### src/rtl/i2q2_history.sv
// Squares early/prompt/late correlator dumps with one shared multiplier and keeps
// the previous-epoch prompt and tracking-loop history for the discriminators.
module i2q2_history #(
    parameter int ACC_W = 18,
    parameter int IQ_W  = 18,
    parameter int WDF_W = 16
) (
    input  logic                     clk,
    input  logic                     reset,
    input  logic                     accumulation_complete,
    input  logic signed [ACC_W-1:0]  i_early,
    input  logic signed [ACC_W-1:0]  q_early,
    input  logic signed [ACC_W-1:0]  i_prompt,
    input  logic signed [ACC_W-1:0]  q_prompt,
    input  logic signed [ACC_W-1:0]  i_late,
    input  logic signed [ACC_W-1:0]  q_late,
    input  logic                     tracking_ready,
    input  logic        [IQ_W-1:0]   iq_prompt_k_in,
    input  logic signed [WDF_W-1:0]  w_df_kp1,
    input  logic signed [WDF_W-1:0]  w_df_dot_kp1,
    output logic                     i2q2_valid,
    output logic        [2*ACC_W-1:0] i2q2_early_k,
    output logic        [2*ACC_W-1:0] i2q2_prompt_k,
    output logic        [2*ACC_W-1:0] i2q2_late_k,
    output logic signed [ACC_W-1:0]  i_prompt_k,
    output logic signed [ACC_W-1:0]  q_prompt_k,
    output logic signed [ACC_W-1:0]  i_prompt_km1,
    output logic signed [ACC_W-1:0]  q_prompt_km1,
    output logic        [IQ_W-1:0]   iq_prompt_km1,
    output logic signed [WDF_W-1:0]  w_df_k,
    output logic signed [WDF_W-1:0]  w_df_dot_k,
    output logic                     busy,
    output logic                     overrun,
    output logic                     history_valid
);

    localparam int unsigned SQ_W   = 2 * ACC_W;
    localparam int unsigned STEP_W = 3;
    localparam logic [STEP_W-1:0] LAST_STEP = STEP_W'(5);

    typedef enum logic [1:0] {
        IDLE       = 2'd0,
        SQUARE     = 2'd1,
        WAIT_TRACK = 2'd2
    } state_t;

    state_t state_q, state_d;
    logic [STEP_W-1:0] step_q;

    logic signed [ACC_W-1:0] i_e_q, q_e_q, i_l_q, q_l_q;

    logic accept, commit, last_step, overrun_set;
    logic signed [ACC_W-1:0] mul_op;
    logic signed [SQ_W-1:0]  product;
    logic        [SQ_W-1:0]  square;

    // Next-state and control decode; dumps arriving outside IDLE only flag overrun.
    always_comb begin
        state_d     = state_q;
        accept      = 1'b0;
        commit      = 1'b0;
        last_step   = 1'b0;
        overrun_set = 1'b0;
        case (state_q)
            IDLE: begin
                if (accumulation_complete) begin
                    accept  = 1'b1;
                    state_d = SQUARE;
                end
            end
            SQUARE: begin
                overrun_set = accumulation_complete;
                if (step_q == LAST_STEP) begin
                    last_step = 1'b1;
                    state_d   = WAIT_TRACK;
                end
            end
            WAIT_TRACK: begin
                overrun_set = accumulation_complete;
                if (tracking_ready) begin
                    commit  = 1'b1;
                    state_d = IDLE;
                end
            end
            default: state_d = IDLE;
        endcase
    end

    // Shared squarer: operand order i_e, q_e, i_p, q_p, i_l, q_l.
    always_comb begin
        mul_op = q_l_q;
        case (step_q)
            3'd0:    mul_op = i_e_q;
            3'd1:    mul_op = q_e_q;
            3'd2:    mul_op = i_prompt_k;
            3'd3:    mul_op = q_prompt_k;
            3'd4:    mul_op = i_l_q;
            default: mul_op = q_l_q;
        endcase
        product = SQ_W'(mul_op) * SQ_W'(mul_op);
        square  = $unsigned(product);
    end

    always_ff @(posedge clk) begin
        if (reset) begin
            state_q <= IDLE;
        end else begin
            state_q <= state_d;
        end
    end

    always_ff @(posedge clk) begin
        if (reset) begin
            step_q        <= '0;
            i_e_q         <= '0;
            q_e_q         <= '0;
            i_l_q         <= '0;
            q_l_q         <= '0;
            i2q2_valid    <= 1'b0;
            i2q2_early_k  <= '0;
            i2q2_prompt_k <= '0;
            i2q2_late_k   <= '0;
            i_prompt_k    <= '0;
            q_prompt_k    <= '0;
            i_prompt_km1  <= '0;
            q_prompt_km1  <= '0;
            iq_prompt_km1 <= '0;
            w_df_k        <= '0;
            w_df_dot_k    <= '0;
            busy          <= 1'b0;
            overrun       <= 1'b0;
            history_valid <= 1'b0;
        end else begin
            i2q2_valid <= last_step;
            busy       <= (state_d != IDLE);
            if (overrun_set) begin
                overrun <= 1'b1;
            end

            if (accept) begin
                i_e_q         <= i_early;
                q_e_q         <= q_early;
                i_l_q         <= i_late;
                q_l_q         <= q_late;
                i_prompt_km1  <= i_prompt_k;
                q_prompt_km1  <= q_prompt_k;
                i_prompt_k    <= i_prompt;
                q_prompt_k    <= q_prompt;
                i2q2_early_k  <= '0;
                i2q2_prompt_k <= '0;
                i2q2_late_k   <= '0;
                step_q        <= '0;
            end else if (state_q == SQUARE) begin
                case (step_q[2:1])
                    2'd0:    i2q2_early_k  <= i2q2_early_k + square;
                    2'd1:    i2q2_prompt_k <= i2q2_prompt_k + square;
                    default: i2q2_late_k   <= i2q2_late_k + square;
                endcase
                if (!last_step) begin
                    step_q <= step_q + STEP_W'(1);
                end
            end

            if (commit) begin
                iq_prompt_km1 <= iq_prompt_k_in;
                w_df_k        <= w_df_kp1;
                w_df_dot_k    <= w_df_dot_kp1;
                history_valid <= 1'b1;
            end
        end
    end

endmodule

### config.mk
export PLATFORM = asap7
export DESIGN_NAME = i2q2_history
export DESIGN_NICKNAME = d
export VERILOG_FILES = /design/src/rtl/i2q2_history.sv
export SDC_FILE = /design/constraint.sdc
export NUM_CORES = 2
export LEC_CHECK = 0
export BUFFER_PORTS_ARGS = -buffer_cell BUFx2_ASAP7_75t_R
export CAP_MARGIN = 25
export CORE_MARGIN = 1
export CORE_UTILIZATION = 40
export CORNER = TC
export CTS_CLUSTER_DIAMETER = 8
export DETAILED_ROUTE_END_ITERATION = 6
export GPL_TIMING_DRIVEN = 0
export PLACE_DENSITY_LB_ADDON = 0.2
export SLEW_MARGIN = 5
export SYNTH_ARGS = -nofsm -noshare
export SYNTH_HDL_FRONTEND = slang
export SYNTH_SLANG_ARGS = --single-unit
### constraint.sdc
# times in ps, capacitances in fF
create_clock -name clk -period 4170 [get_ports clk]
set_clock_uncertainty 20 [all_clocks]
set_input_delay 208.5 -clock clk [delete_from_list [all_inputs] [get_ports clk]]
set_output_delay 208.5 -clock clk [all_outputs]
set_load 5 [all_outputs]
==> key figures <==
Worst setup path
  – Kind of end point of the critical path: flop
  – Crit start category: flop
  – CP top delay family: buffers and inverters
  – Slowest-stage cell, CP: FAx1
  – Worst endpoint required time: 4229 ps
  – Critical path buffer and inverter count: 11
  – Reg2Reg Depth: 37
  – Crit path kind: reg -> reg
  – Worst reg2reg startpoint: step_q[2]
  – Critical Path AT: about 1600 ps
  – CP Max Fanout: 10
  – R2R Path End: i2q2_late_k[31]
  – Worst path max stage delay: 120 ps
  – R2r setup slk: approximately 2600 ps

Timing
  – Fin crit period: between 1500 and 2000 ps
  – Fmax: ~640 MHz
  – Worst slew margin: 0.268
  – RSZ-0062 raised after global routing: false
  – Tightest Pin Transition: roughly 230 ps
  – Post-route clock period utilization: 0.378
  – Setup violations, final: 0
  – Setup TNS: 0 ps
  – Hold Vio Cnt, Final: 0
  – Slew Limit Fails: 0
  – Final Worst Setup Slack: between 2000 and 3000 ps
  – Hold slack: roughly 34 ps

Route
  – Vias post-DR: approximately 35,000
  – WL final: between 10,000 and 15,000 um
  – Vias per inst: ~7.7
  – Remaining antenna violation count: 0
  – DRC Markers: 0
  – Detailed Route Iter0 Violations: 742
  – DR WL/cell: between 2 and 3 um
  – Total iterations of the first detailed-routing run: 4

Pwr
  – Worst-case vdd ir drop: approximately 1000 uV
  – Static Leakage: around 0.49 uW
  – Power Total: 964 uW
  – Power Density: 1880 mW/mm^2

Clocking
  – Post-CTS Resized: 0
  – Clock Sinks: between 300 and 400
  – CTS clk-pin slew, worst paths: 15 ps
  – CTS tree: built
  – CTS Hold Bufs: 0
  – Setup Buffers After CTS: 0
  – CTS Buffer Depth: 3
  – Clock root cell: BUFx8
  – Htree depth: 2
  – Total CTS buffers: 37
  – Skew-Pair Late Insertion Delay: 101 ps

Hold path
  – Hold_sp: history_valid
  – Hold crit path type: reg -> reg
  – Hold path cells: 1
  – Hold-critical path endpoint: history_valid

Synth
  – Post-Syn Nets: roughly 4,200
  – Async SR Flop Fraction: 0
  – Main synth FF type: DFFHQNx1
  – Synthesized area: about 460 um^2
  – Sequential area share after synthesis: 0.199
  – Seq cells post-synth: around 310
  – Post-Synthesis Cells: between 3,000 and 4,000
  – Syn avg cell area: between 0.1 and 0.15 um^2
  – Netlist cell types: 51
  – Yosys warnings: 1

GRT
  – GRT overflow: 0
  – First-pass GRT wire length: roughly 19,000 um
  – Vias in the first global route: 31,700
  – GRT Overall Usage: 0.118
  – Largest net degree at the start of global routing: 23

Floorplan
  – Die W: 35.8 um
  – Row count: between 100 and 150
  – Die span in y: around 36 um
  – Die area: roughly 0.0013 mm^2
  – Core area: roughly 0.0011 mm^2
  – Initial Utilization: 0.404
  – Top-Level Pins: ~400

Layout
  – FF/Latch Area: a little over 90 um^2
  – Antenna cells: 0
  – Final nets: ~4,600
  – Final Non-Filler Cells: approximately 4,600
  – Filler Cells Inserted: between 5,000 and 6,000
  – Multi-input logic area: 322 um^2
  – Share of cells above drive strength 1: 0.477
  – Layout area overhead: 12.4%

Run status
  – Status: finished, final reports clean

Job
  – Max_cap viols: 0

Place
  – # placed instances: 4,523
  – Placer Congestion: between 0.6 and 0.7
  – Port Buffers: about 390
  – Post-place setup slack: 2606 ps
  – Detail Placement HPWL: ~11,000 um
registers in the layout, summed over array words and instances (netlist names):
name / flops
state_q: 2
w_df_dot_k: 16
busy: 1
i_prompt_km1: 18
q_prompt_km1: 18
i_l_q: 18
history_valid: 1
i2q2_prompt_k: 36
i2q2_valid: 1
iq_prompt_km1: 18
q_l_q: 18
i2q2_early_k: 36
w_df_k: 16
i_e_q: 18
q_prompt_k: 18
overrun: 1
q_e_q: 18
step_q: 3
i_prompt_k: 18
i2q2_late_k: 36
final cells by class:
cell class,instances,area share
Inverter,626,0.0534
Multi-Input combinational cell,2664,0.628
Buffer,217,0.0318
Sequential cell,311,0.177
Clock inverter,21,0.0106
Clock buffer,47,0.0259
Tap cell,311,0.0177
Timing Repair Buffer,394,0.0560
worst max-delay path by stage:
stage	start	end	slack (ps)	cells after the start
finish	step_q[2]	i2q2_late_k[31]	2596	37
global route	step_q[2]	i2q2_late_k[31]	2541	37
CTS	step_q[2]	i2q2_late_k[31]	2601	37
detailed placement	step_q[2]	i2q2_late_k[31]	2606	37
global placement	step_q[2]	i2q2_late_k[31]	2616	37
floorplan	step_q[1]	i2q2_late_k[31]	2788	38
through the flow:
step | util | instance area [um^2]
floorplan | - | 457
global placement | 0.437 | 494
CTS | 0.454 | 513
finish | 0.454 | 513
global route | 0.454 | 513
detailed placement | 0.437 | 494
power breakdown:
| group | internal [uW] | switching, uW | total (uW) |
|---|---|---|---|
| clock network | 72.0 | 50.3 | 122 |
| registers | 98.3 | 6.40 | 105 |
| logic | 331 | 406 | 737 |
layout by cell type (no fill, tap or decap), drive strengths merged, types with 135 or more instances in the layout:
master,instances
XNOR2,301
FA,218
BUF,658
DFFHQN,311
AO21,161
INV,635
OA211,287
MAJ,156
NAND2,284
OR3,135
AND2,230
kinds of logic (layout without fill, tap and decap cells):
| logic type | after synthesis | count (layout) | share of synthesized area |
|---|---|---|---|
| compound gates | 802 | 802 | 0.207 |
| xor+xnor | 393 | 393 | 0.138 |
| fa+ha+maj | 374 | 374 | 0.142 |
| buf+inv | 843 | 1305 | 0.0958 |
| flops | 311 | 311 | 0.199 |
| simple gates | 1095 | 1095 | 0.218 |
per-layer routing:
metal  part of all wire  vias up  routed length, um  global-route usage
M5                0.023        0                292              0.0176
M6                    0        0                  0                   0
M7                    0        -                  0                   0
M2                 0.38    19900               4910               0.271
M4                 0.10      264               1330              0.0396
M3                 0.49     2037               6240               0.243
M1                    -    12900                  -                   -
synthesized netlist by cell type, types with 118 or more instances:
| cell | number | share of area |
|---|---|---|
| FAx1 | 218 | 0.097 |
| AO21x1 | 159 | 0.030 |
| XNOR2x2 | 298 | 0.10 |
| NAND2x1 | 284 | 0.054 |
| DFFHQNx1 | 311 | 0.20 |
| BUFx2 | 201 | 0.032 |
| AND3x1 | 118 | 0.023 |
| OR2x2 | 133 | 0.025 |
| OR3x1 | 135 | 0.026 |
| MAJx2 | 156 | 0.045 |
| OA211x2 | 287 | 0.073 |
| INVx1 | 624 | 0.060 |
| AND2x2 | 229 | 0.044 |
(Power assumes the default switching activity.)
